===== src/rtl/spi_page_loader_if.sv =====
`timescale 1ns/1ps
`default_nettype none
// ============================================================================
// Module   : spi_page_loader_if
// Purpose  : Request, SPI flash and page-buffer signals of the page loader,
//            bundled with a slave (loader) and master (environment) view.
// Revision : 1.0 - initial release
// ============================================================================
interface spi_page_loader_if #(
  parameter int ADDR_BITS = 6
);
  // Request side (management block)
  logic [2:0]           image_number;
  logic [11:0]          page_number;
  logic                 load_request;
  logic                 load_busy;
  logic                 load_done;
  // SPI NOR flash pins
  logic                 flash_cs_n;
  logic                 flash_clk;
  logic                 flash_mosi;
  logic                 flash_miso;
  // Page buffer write port
  logic [ADDR_BITS-1:0] buffer_write_address;
  logic [7:0]           buffer_write_data;
  logic                 buffer_write_enable;

  // Loader side
  modport slave (
    input  image_number, page_number, load_request, flash_miso,
    output load_busy, load_done, flash_cs_n, flash_clk, flash_mosi,
           buffer_write_address, buffer_write_data, buffer_write_enable
  );

  // Environment side (request source, flash device, page buffer)
  modport master (
    output image_number, page_number, load_request, flash_miso,
    input  load_busy, load_done, flash_cs_n, flash_clk, flash_mosi,
           buffer_write_address, buffer_write_data, buffer_write_enable
  );
endinterface
`default_nettype wire


===== src/rtl/spi_page_loader.sv =====
`timescale 1ns/1ps
`default_nettype none
// ============================================================================
// Module   : spi_page_loader
// Purpose  : Fetches one bubble page from SPI NOR flash with a single READ
//            (0x03) transaction, mode 0, MSB first, and streams the received
//            bytes into the page buffer.
// Revision : 1.0 - initial release
// ============================================================================
module spi_page_loader #(
  parameter int SPI_DIV   = 2,
  parameter int ADDR_BITS = 6
) (
  input  logic             master_clock,
  input  logic             reset_n,
  spi_page_loader_if.slave bus
);

  localparam int PAGE_BYTES = 2 ** ADDR_BITS;
  localparam int c_CMD_BITS = 32;
  localparam int c_NUM_BITS = c_CMD_BITS + 8 * PAGE_BYTES;
  localparam int BIT_W      = $clog2(c_NUM_BITS);
  localparam int DIV_W      = (SPI_DIV > 1) ? $clog2(SPI_DIV) : 1;
  localparam int FULL_W     = 15 + ADDR_BITS;

  localparam logic [7:0]           c_READ_CMD  = 8'h03;
  localparam logic [DIV_W-1:0]     c_DIV_LAST  = DIV_W'(SPI_DIV - 1);
  localparam logic [DIV_W-1:0]     c_DIV_ONE   = DIV_W'(1);
  localparam logic [BIT_W-1:0]     c_BIT_LAST  = BIT_W'(c_NUM_BITS - 1);
  localparam logic [BIT_W-1:0]     c_BIT_ONE   = BIT_W'(1);
  localparam logic [BIT_W-1:0]     c_DATA_BIT0 = BIT_W'(c_CMD_BITS);
  localparam logic [ADDR_BITS-1:0] c_ADDR_ONE  = ADDR_BITS'(1);

  typedef enum logic [2:0] {
    S_IDLE     = 3'd0,
    S_CS_SETUP = 3'd1,
    S_SHIFT    = 3'd2,
    S_CS_HOLD  = 3'd3,
    S_DONE     = 3'd4
  } state_t;

  state_t                r_state;
  logic [DIV_W-1:0]      r_div;          // cycles spent in current SCK half / CS phase
  logic [BIT_W-1:0]      r_bit;          // index of the bit currently on the wire
  logic [31:0]           r_tx;           // latched command + address, bit 31 is on MOSI
  logic [7:0]            r_rx;           // MISO assembly register
  logic                  r_byte_ready;   // a full byte landed in r_rx on the last edge
  logic                  r_cs_n;
  logic                  r_sck;
  logic                  r_mosi;
  logic                  r_busy;
  logic                  r_done;
  logic                  r_we;
  logic [ADDR_BITS-1:0]  r_waddr;
  logic [7:0]            r_wdata;

  logic [FULL_W-1:0]     w_full_addr;
  logic [23:0]           w_flash_addr;

  // Byte address of the page in flash: {image, page} scaled by the page size
  assign w_full_addr = {bus.image_number, bus.page_number, {ADDR_BITS{1'b0}}};

  generate
    if (FULL_W >= 24) begin : g_addr_trunc
      assign w_flash_addr = w_full_addr[23:0];
    end else begin : g_addr_ext
      assign w_flash_addr = {{(24 - FULL_W){1'b0}}, w_full_addr};
    end
  endgenerate

  // Transaction sequencer: CS framing, SCK generation, shifting and buffer writes
  always_ff @(posedge master_clock) begin
    if (!reset_n) begin
      r_state      <= S_IDLE;
      r_div        <= '0;
      r_bit        <= '0;
      r_tx         <= '0;
      r_rx         <= '0;
      r_byte_ready <= 1'b0;
      r_cs_n       <= 1'b1;
      r_sck        <= 1'b0;
      r_mosi       <= 1'b0;
      r_busy       <= 1'b0;
      r_done       <= 1'b0;
      r_we         <= 1'b0;
      r_waddr      <= '0;
      r_wdata      <= '0;
    end else begin
      r_done       <= 1'b0;
      // The write strobe trails the sampling edge of a byte's last bit by one edge
      r_byte_ready <= 1'b0;
      r_we         <= r_byte_ready;
      if (r_byte_ready) begin
        r_wdata <= r_rx;
      end
      // Address advances once per strobe and wraps naturally at the page size
      if (r_we) begin
        r_waddr <= r_waddr + c_ADDR_ONE;
      end

      case (r_state)
        S_IDLE: begin
          if (bus.load_request) begin
            // The request is latched here as the complete outgoing frame
            r_tx    <= {c_READ_CMD, w_flash_addr};
            r_mosi  <= c_READ_CMD[7];
            r_cs_n  <= 1'b0;
            r_busy  <= 1'b1;
            r_div   <= '0;
            r_bit   <= '0;
            r_state <= S_CS_SETUP;
          end
        end

        S_CS_SETUP: begin
          if (r_div == c_DIV_LAST) begin
            r_div   <= '0;
            r_state <= S_SHIFT;
          end else begin
            r_div <= r_div + c_DIV_ONE;
          end
        end

        S_SHIFT: begin
          if (r_div != c_DIV_LAST) begin
            r_div <= r_div + c_DIV_ONE;
          end else begin
            r_div <= '0;
            if (!r_sck) begin
              // Rising SCK: the flash has held MISO stable for the low phase
              r_sck <= 1'b1;
              r_rx  <= {r_rx[6:0], bus.flash_miso};
              if (r_bit >= c_DATA_BIT0 && r_bit[2:0] == 3'b111) begin
                r_byte_ready <= 1'b1;
              end
            end else begin
              // Falling SCK: present the next bit, zeros once the frame is out
              r_sck <= 1'b0;
              if (r_bit == c_BIT_LAST) begin
                r_mosi  <= 1'b0;
                r_state <= S_CS_HOLD;
              end else begin
                r_bit  <= r_bit + c_BIT_ONE;
                r_tx   <= {r_tx[30:0], 1'b0};
                r_mosi <= r_tx[30];
              end
            end
          end
        end

        S_CS_HOLD: begin
          if (r_div == c_DIV_LAST) begin
            r_div   <= '0;
            r_cs_n  <= 1'b1;
            r_done  <= 1'b1;
            r_state <= S_DONE;
          end else begin
            r_div <= r_div + c_DIV_ONE;
          end
        end

        S_DONE: begin
          r_busy  <= 1'b0;
          r_state <= S_IDLE;
        end

        default: begin
          r_state <= S_IDLE;
          r_cs_n  <= 1'b1;
          r_sck   <= 1'b0;
          r_busy  <= 1'b0;
        end
      endcase
    end
  end

  assign bus.load_busy            = r_busy;
  assign bus.load_done            = r_done;
  assign bus.flash_cs_n           = r_cs_n;
  assign bus.flash_clk            = r_sck;
  assign bus.flash_mosi           = r_mosi;
  assign bus.buffer_write_address = r_waddr;
  assign bus.buffer_write_data    = r_wdata;
  assign bus.buffer_write_enable  = r_we;

endmodule
`default_nettype wire


===== src/flat_wrapper.sv =====
// flat-port wrapper written by rule: the top's interface ports become plain ports
module spi_page_loader_flat 
#(
  parameter int SPI_DIV   = 2,
  parameter int ADDR_BITS = 6
)
  (master_clock, reset_n, bus_image_number, bus_page_number, bus_load_request, bus_flash_miso, bus_load_busy, bus_load_done, bus_flash_cs_n, bus_flash_clk, bus_flash_mosi, bus_buffer_write_address, bus_buffer_write_data, bus_buffer_write_enable);
  spi_page_loader_if #(.ADDR_BITS(ADDR_BITS)) bus_i ();
  input  logic master_clock;
  input  logic reset_n;
  input wire logic [$bits(bus_i.image_number)-1:0] bus_image_number;
  input wire logic [$bits(bus_i.page_number)-1:0] bus_page_number;
  input wire logic [$bits(bus_i.load_request)-1:0] bus_load_request;
  input wire logic [$bits(bus_i.flash_miso)-1:0] bus_flash_miso;
  output wire logic [$bits(bus_i.load_busy)-1:0] bus_load_busy;
  output wire logic [$bits(bus_i.load_done)-1:0] bus_load_done;
  output wire logic [$bits(bus_i.flash_cs_n)-1:0] bus_flash_cs_n;
  output wire logic [$bits(bus_i.flash_clk)-1:0] bus_flash_clk;
  output wire logic [$bits(bus_i.flash_mosi)-1:0] bus_flash_mosi;
  output wire logic [$bits(bus_i.buffer_write_address)-1:0] bus_buffer_write_address;
  output wire logic [$bits(bus_i.buffer_write_data)-1:0] bus_buffer_write_data;
  output wire logic [$bits(bus_i.buffer_write_enable)-1:0] bus_buffer_write_enable;
  assign bus_i.image_number = bus_image_number;
  assign bus_i.page_number = bus_page_number;
  assign bus_i.load_request = bus_load_request;
  assign bus_i.flash_miso = bus_flash_miso;
  assign bus_load_busy = bus_i.load_busy;
  assign bus_load_done = bus_i.load_done;
  assign bus_flash_cs_n = bus_i.flash_cs_n;
  assign bus_flash_clk = bus_i.flash_clk;
  assign bus_flash_mosi = bus_i.flash_mosi;
  assign bus_buffer_write_address = bus_i.buffer_write_address;
  assign bus_buffer_write_data = bus_i.buffer_write_data;
  assign bus_buffer_write_enable = bus_i.buffer_write_enable;
  spi_page_loader #(.SPI_DIV(SPI_DIV), .ADDR_BITS(ADDR_BITS)) u_core (.master_clock(master_clock), .reset_n(reset_n), .bus(bus_i));
endmodule

===== config.mk =====
export PLATFORM = ihp-sg13g2
export DESIGN_NAME = spi_page_loader_flat
export DESIGN_NICKNAME = d
export VERILOG_FILES = /design/src/rtl/spi_page_loader_if.sv /design/src/rtl/spi_page_loader.sv /design/src/flat_wrapper.sv
export SDC_FILE = /design/constraint.sdc
export NUM_CORES = 1
export LEC_CHECK = 0
export ABC_AREA = 1
export BUFFER_PORTS_ARGS = -buffer_cell sg13g2_buf_4
export CORE_UTILIZATION = 40
export CTS_CLUSTER_DIAMETER = 80
export DETAILED_ROUTE_END_ITERATION = 10
export GPL_TIMING_DRIVEN = 1
export PLACE_DENSITY_LB_ADDON = 0.3
export SYNTH_ARGS = -nofsm -noshare
export SYNTH_HDL_FRONTEND = slang
export SYNTH_SLANG_ARGS = --single-unit

===== constraint.sdc =====
create_clock -name master_clock -period 1.2 [get_ports master_clock]
set_input_delay 0.18 -clock master_clock [delete_from_list [all_inputs] [get_ports master_clock]]
set_output_delay 0.18 -clock master_clock [all_outputs]
set_load 0.01 [all_outputs]

# [Yosys cells after proc, flatten, opt, wreduce, memory -nomap -nowiden]
# Index checks and enable logic that the tools add are counted.
[classes] addsub=3 n_mul=0 div_mod_pow=0 n_lt_le_gt_ge=1 n_eq_ne=13 n_shift=0 n_mux=33 n_bitwise=7 reduce_logical=17
[op_table] op="31-bit two-way mux" n=4
[op_table] op="31-bit one-hot mux with 2 select lines" n=1
[op_table] op="10-bit two-way mux" n=4
[op_table] op="10-bit one-hot mux with 2 select lines" n=1
[op_table] op="3-bit two-way mux" n=6
[op_table] op="3-bit one-hot mux with 4 select lines" n=1
[op_table] op="1-bit two-way mux" n=11
[op_table] op="10-bit by 1-bit adder with 10-bit output (second input constant)" n=1
[op_table] op="10-bit == test (second input constant)" n=1
[op_table] op="10-bit by 6-bit >= comparator with 1-bit output (second input constant)" n=1
[op_table] op="2-bit by 1-bit inequality test with 1-bit output (second input constant)" n=5
[op_table] op="1-bit one-hot mux with 2 select lines" n=4
[op_table] op="2-bit AND reduction" n=4
[op_table] op="4-bit OR reduction" n=2
[op_table] op="1-bit NOT" n=7
[op_table] op="6-bit by 1-bit adder with 6-bit output (second input constant)" n=1
[op_table] op="3-bit by 2-bit == test with 1-bit output (second input constant)" n=2
[op_table] op="3-bit == test (second input constant)" n=2
[op_table] op="3-bit AND reduction" n=2
[op_table] op="6-bit AND reduction" n=1
[op_table] op="3-bit OR reduction" n=2
[op_table] op="5-bit AND reduction" n=1
[op_table] op="2-bit inequality test (second input constant)" n=2
[op_table] op="4-bit AND reduction" n=1
[op_table] op="6 further kinds" n=7
[totals] register_bits=74 latch_bits=0 ramBits=0 romBits=0 out_inout_bits=20 elab_cells=88 n_memories=0

# [Longest topological paths before layout]
# Gate-level depths: netlist (run 1).
[depth] word_depth=5 mapped_depth=10 ltp_nobuf=9

# [Worst setup path before layout (run 1)]
# Ideal clock, no wire load.
[synth_timing] kind="register to register" start="register u_core.r_bit[0]" end="register u_core.r_tx[15]" setup_ns=0.125 arrival_time_ns=0.914 slack_ns=0.161 path_stages_with_launch=10 period_less_slack_ns=1.039 path_cell_list="dfrbpq_1 nand2_1 nor2b_2 nand2_1 nor3_2 nor2_2 buf_8 buf_4 o21ai_1 a21oi_1"
[synth_via] elab_chain_len=3
[synth_rtl] item="from (decl)" line_no="spi_page_loader.sv:44" text="logic [BIT_W-1:0] r_bit;"
[synth_rtl] item="from (signal assigned)" line_no="spi_page_loader.sv:143" text="r_bit <= r_bit + c_BIT_ONE;"
[synth_rtl] item="10-bit == test" line_no="spi_page_loader.sv:139" text="if (r_bit == c_BIT_LAST) begin"
[synth_rtl] item="2-bit inequality test (no line)"
[synth_rtl] item="5-bit AND reduction (no line)"
[synth_rtl] item="to (signal assigned)" line_no="spi_page_loader.sv:105" text="r_tx <= {c_READ_CMD, w_flash_addr};"
[synth_rtl] item="to (signal assigned)" line_no="spi_page_loader.sv:144" text="r_tx <= {r_tx[30:0], 1'b0};"
[synth_rtl] item="to (decl)" line_no="spi_page_loader.sv:45" text="logic [31:0] r_tx;"
# No other way between the ends.
# A chain may end at the register's enable or synchronous reset.

# [Final worst setup path (run 1)]
[layout_timing] start="register u_core.r_bit[6]" end="register u_core.r_bit[5]"
[layout_via] elab_chain_len=3
[layout_rtl] item="10-bit == test" line_no="spi_page_loader.sv:139"
[layout_rtl] item="2-bit inequality test (no line)"
[layout_rtl] item="5-bit AND reduction (no line)"
# No other way between the ends.

==> results of run 1 <==
[synth_stat cells (all sizes together)]
library cell / number / share of area
dfrbpq: 68 / 0.58
a21oi: 60 / 0.095
nor2: 45 / 0.058
o21ai: 36 / 0.057
inv: 33 / 0.033
nand2: 33 / 0.042
nor2b: 22 / 0.035
nor3: 21 / 0.036
buf: 18 / 0.032
nand3: 10 / 0.016
nand2b: 3 / 0.0047
nor4: 2 / 0.0038
a22oi: 1 / 0.0019
nand3b: 1 / 0.0022
nand4: 1 / 0.0019
tiehi: 1 / 0.0013
[power groups by stage]
stage               combinational (mW)  clock, mW  sequential [mW]
finish                            1.66       1.67             3.88
detailed placement                1.42          0             3.90
floorplan                         1.05          0             3.86
CTS                               1.44       1.72             3.87
global placement                  1.39          0             3.90
global route                      1.87       1.82             3.92
[registers in the layout (all words and copies together) (netlist names), 3 cells and up]
name,count
u_core.r_tx,25
u_core.r_state,3
u_core.bus.buffer_write_address,6
u_core.r_bit,10
u_core.bus.buffer_write_data,8
u_core.r_rx,8
[metal layers]
metal	share of wire	up-vias
Metal1	-	1469
Metal2	0.55	1117
Metal3	0.44	30
Metal4	0.013	0
Metal5	0	-
[what timing repair did]
action / CTS / global route
setup endpoints to repair: 4 / 34
setup buffers: 0 / 6
endpoints found under the hold margin: 0 / 0
pin swaps: 1 / 5
gates resized for setup: 1 / 30
gates cloned: 0 / 0
[stage by stage]
step	worst slack (ns)	instance area (sq um)	util	hold WS [ns]
after floorplan	0.161	6220	-	0.265
after global placement	0.0477	6900	0.495	0.278
after detailed placement	-0.0108	6900	0.495	0.278
after CTS	0.00758	7360	0.528	0.0238
after global routing	-0.0292	7530	0.540	0.0200
final	0.0420	7530	0.540	0.0361
[worst paths after layout]
path,to,depth (start not counted),from
setup / recovery,u_core.r_bit[5]$_SDFFE_PN0P_,9,u_core.r_bit[6]$_SDFFE_PN0P_
hold / removal,u_core.r_state[1]$_SDFFE_PN0P_,3,reset_n
setup reg to reg,u_core.r_bit[5]$_SDFFE_PN0P_,9,u_core.r_bit[6]$_SDFFE_PN0P_
hold reg to reg,u_core.bus.buffer_write_data[7]$_SDFFE_PN0P_,2,u_core.r_rx[7]$_SDFFE_PN0P_
[logic make-up after synthesis]
family | Yosys count | synth area share
AO/OA/AOI/OAI | 97 | 0.154
flip-flops | 68 | 0.581
other | 1 | 0.00127
AND/OR/NAND/NOR | 138 | 0.200
buffers and inverters | 51 | 0.0648
[cell type report]
cell class / count / area share
Sequential cell: 68 / 0.444
Multi-Input combinational cell: 235 / 0.276
Timing Repair Buffer: 80 / 0.129
Tie cell: 68 / 0.0656
Clock buffer: 17 / 0.0521
Inverter: 33 / 0.0248
Clock inverter: 12 / 0.00868
[critical path, delay by kind of cell (launching register included)]
| kind | cells | cell delay [ns] |
|---|---|---|
| AO/OA/AOI/OAI | 1 | 0.07 |
| buffers and inverters | 3 | 0.25 |
| flip-flops | 1 | 0.20 |
| AND/OR/NAND/NOR | 5 | 0.52 |
==> flow_summary.yaml, run 1 <==
clock_tree:
  holdBufCountCts: 0
  cts.sinks: 68
  cts_made_buffers: 17
  htreeDepth: 4
  cts_tree: "done"
  cts_root_buf: "buf_4"
  clockBufferDepth: 2
  insertion_delay_ns: 0.33
  cts.clk_slew.worst_paths_ns: 0.03
power_and_ir_drop:
  p_int_mw: 5.48
  p_per_area_nw_per_um2: 957
  switching_share: 0.239
  total_power_mw: 7.21
  seqPwrFrac: 0.538
  power_switching_mw: 1.72
  pwr-share-clk: 0.232
  p_comb_frac: 0.230
  peakVddDrop_uv: 22200
  power_leakage_nw: 441
drt:
  route.metal4.wl_um: 115
  dr_total_vias: 2616
  antenna_left: 0
  vias_per_cell: 5.10
  wl_metal2_mm: 5.01
  dr.pass1.iters: 4
  wl_per_cell_um: 17.9
  postRouteWirelength_mm: 9.18
  drc: 0
  wl_metal3_mm: 4.05
  drt_first_iter_violations: 162
critical_path:
  slowest_stage: "dfrbpq_2"
  worstSetupEndpointType: "register"
  slowest_delay_ns: 0.20
  required_ns: 1.41
  criticalPathCategory: "reg -> reg"
  worst-endpoint-arrival_ns: 1.36
  cp-start-kind: "register"
  worstPathMaxFanout: 6
  rrSetupSlack_ns: 0.04
  cp_cell_sequence: "nor2_2 -> nand3_1 -> nor3_2 -> nor2_2 -> buf_2 -> buf_8 -> buf_2 -> a21oi_1 -> nor2b_1"
placement:
  placedCellCount: 478
  dp_hpwl_mm: 6.89
  port_buffers: 38
  place.gp.congestion: 0.450
cells_and_area:
  finalNonFillerCells: 513
  mostFrequentLayoutCell: "tiehi"
  antenna_cells: 0
  area_growth_pct: 31.2
  fillers: 790
  layout.nets: 522
  multi_input_comb_area_sq_um: 2080
  drive_above_1_share: 0.187
  final_cell_mix: "tiehi (68), dfrbpq_1 (63), a21oi_1 (60)"
  layout.area.seq_sq_um: 3340
global_routing:
  metal2_usage: 0.134
  track_usage: 0.0544
  antenna_found_initial: 0
  grt.busiest_layer: "Metal2"
  overflow: 0
  metal4_usage: 0
  grt_pass1_vias: 2618
  grt_max_degree: 17
  grt_pass1_wl_mm: 15.0
  use_metal3: 0.0890
floorplan:
  start_util: 0.411
  n_tap_cell: 0
  rows: 31
  dieArea_sq_um: 24000
  fp.dieW_um: 155
  die_h_um: 155
  ios: 39
  core_sq_um: 13900
timing:
  fanout_violations: 1
  skew_ns: 0.00243
  fin_crit_sh: 0.965
  worst_slew_pin_slew_ns: 0.187
  slew_headroom: 0.925
  layout_min_cycle_time_ns: 1.16
  timing.fmax_mhz: 864
  maxSlewViolCount: 0
  hold_violations: 0
  tns_ns: 0
  rsz0062_at_grt: "true"
  finalSetupViolCount: 0
synth:
  yosysWarnings: 1
  synth.avg_cell_area_sq_um: 16.2
  netlist_instances: 355
  synth_area_sq_um: 5740
  synthDistinctLibCells: 24
  ys_seq_area_frac: 0.581
  ys_ff_latch: 68
status:
  violations: "fanout limit"
  outcome: "complete, but fails checks"
run:
  cap_violations: 0
min_path:
  holdCritPathClass: "in -> reg"
Power figures use the tool's default switching activity.
==> run 2: changes to the inputs <==
Settings changed: ABC_CLOCK_PERIOD_IN_PS from default to 1300.
Clock period 1.2 ns to 1.3 ns, I/O delays scaled along.
==> flow_summary.yaml, run 2 (synthesis gave the netlist of run 1 again) <==
drt:
  wl_metal2_mm: 5.53
  dr.pass1.iters: 4
  route.metal4.wl_um: 74
  vias_per_cell: 5.09
  wl_metal3_mm: 4.00
  routed.top_layer: "Metal4"
  drt_first_iter_violations: 138
  antenna_left: 0
  drc: 0
  dr_total_vias: 2587
  wl_per_cell_um: 18.9
  postRouteWirelength_mm: 9.61
clock_tree:
  holdBufCountCts: 0
  cts_tree: "done"
  cts_made_buffers: 17
  cts_root_buf: "buf_4"
  cts.clk_slew.worst_paths_ns: 0.03
  htreeDepth: 4
  clockBufferDepth: 2
  cts.sinks: 68
  insertion_delay_ns: 0.34
floorplan:
  ios: 39
  fp.dieW_um: 155
  core_sq_um: 13900
  rows: 31
  dieArea_sq_um: 24000
  die_h_um: 155
  start_util: 0.411
  n_tap_cell: 0
power_and_ir_drop:
  peakVddDrop_uv: 8470
  p_per_area_nw_per_um2: 877
  power_leakage_nw: 447
critical_path:
  rrSetupSlack_ns: 0.09
  rr_worst_depth: 8
  reg2reg_from: "u_core.r_state[2]$_SDFFE_PN0P_"
  criticalPathCategory: "reg -> reg"
  cp_cell_sequence: "nor2_2 -> nand3_1 -> nand3_1 -> nor2_2 -> buf_4 -> buf_2 -> o21ai_1 -> a21oi_1"
  worst-endpoint-arrival_ns: 1.42
  reg2reg_to: "u_core.r_tx[13]$_SDFFE_PN0P_"
  worstPathMaxFanout: 8
  slowest_delay_ns: 0.24
  slowest_stage: "dfrbpq_1"
  path_delay_family: "simple AND/OR/NAND/NOR gates"
  path_buf_inv: 2
  crit_cells: 8
  crit_end: "u_core.r_tx[13]$_SDFFE_PN0P_"
  worstSetupEndpointType: "register"
  critPathLaunch: "u_core.r_state[2]$_SDFFE_PN0P_"
  required_ns: 1.51
  cp-start-kind: "register"
cells_and_area:
  area_growth_pct: 28.3
  antenna_cells: 0
  finalNonFillerCells: 508
  largest_reg_flops: 25
  layout.nets: 517
  final_cell_mix: "tiehi (68), dfrbpq_1 (67), a21oi_1 (60)"
  drive_above_1_share: 0.142
  reg.largest.list: "u_core.r_tx x25, u_core.r_bit x10"
  mostFrequentLayoutCell: "tiehi"
  largest-register: "u_core.r_tx"
status:
  outcome: "complete, but fails checks"
  violations: "fanout limit"
global_routing:
  track_usage: 0.0575
  antenna_found_initial: 0
  grt_pass1_vias: 2668
  overflow: 0
  grt_max_degree: 17
  grt_pass1_wl_mm: 15.4
timing:
  tns_ns: 0
  skew_ns: 0.00349
  maxSlewViolCount: 0
  slew_headroom: 0.913
  timing.fmax_mhz: 826
  hold_violations: 0
  fin_crit_sh: 0.932
  layout_min_cycle_time_ns: 1.21
  worst_slew_pin_slew_ns: 0.217
  fanout_violations: 1
  finalSetupViolCount: 0
  rsz0062_at_grt: "true"
placement:
  port_buffers: 38
  dp_hpwl_mm: 7.23
  placedCellCount: 477
  place.gp.congestion: 0.450
min_path:
  min_from: "bus_page_number[0]"
  holdCritPathClass: "in -> reg"
run:
  cap_violations: 0
-- run 2: cell count changes in the layout (fill, tap and decap cells not counted), sizes merged --
cell,delta
buf,-5
-- run 2: per-stage QoR --
stage                     worst slack [ns]  hold slack [ns]  area, sq um  power (mW)   util
after CTS                           0.0331           0.0334         7320        6.47  0.525
final                               0.0889           0.0455         7360        6.46  0.528
after global placement               0.136            0.276         6870        4.86  0.492
after floorplan                      0.261            0.265         6220        4.54      -
after detailed placement            0.0476            0.281         6870        4.90  0.492
after global routing               -0.0189           0.0208         7360        6.81  0.528
-- run 2: where the power goes --
part	switching (mW)	internal, mW
logic	0.794	0.520
registers	0.161	3.43
clock network	0.603	0.955
total	1.56	4.90
-- run 2: worst min path at each step --
stage / to / cells past startpoint
after detailed placement: u_core.bus.buffer_write_data[7]$_SDFFE_PN0P_ / 2
after floorplan: u_core.r_bit[4]$_SDFFE_PN0P_ / 2
final: u_core.r_tx[6]$_SDFFE_PN0P_ / 3
after global placement: u_core.bus.buffer_write_data[7]$_SDFFE_PN0P_ / 2
after CTS: u_core.r_tx[6]$_SDFFE_PN0P_ / 3
after global routing: u_core.r_tx[6]$_SDFFE_PN0P_ / 3
-- run 2: layout make-up --
class	instances	area (sq um)
clock buffers	17	392
clock inverters	12	65.3
fillers	815	6590
inverters	33	187
multi-input cells	235	2040
flip-flops and latches	68	3330
tie cells	68	494
repair buffers	75	853
-- run 2: timing repair --
item                       4_1_cts  5_1_grt
setup endpoints to repair        0       22
gates resized for setup          0        6
setup buffers                    0        2
-- run 2: routing by layer --
| metal | up-vias | GRT usage |
|---|---|---|
| Metal1 | 1461 | - |
| Metal2 | 1103 | 0.145 |
| Metal3 | 23 | 0.0907 |
| Metal4 | 0 | 0 |
| Metal5 | - | 0 |
-- run 2: tightest hold or removal path, stage by stage --
cell and delay, ns:
buf_4 0.06, nand2b_1 0.04, a21oi_1 0.05
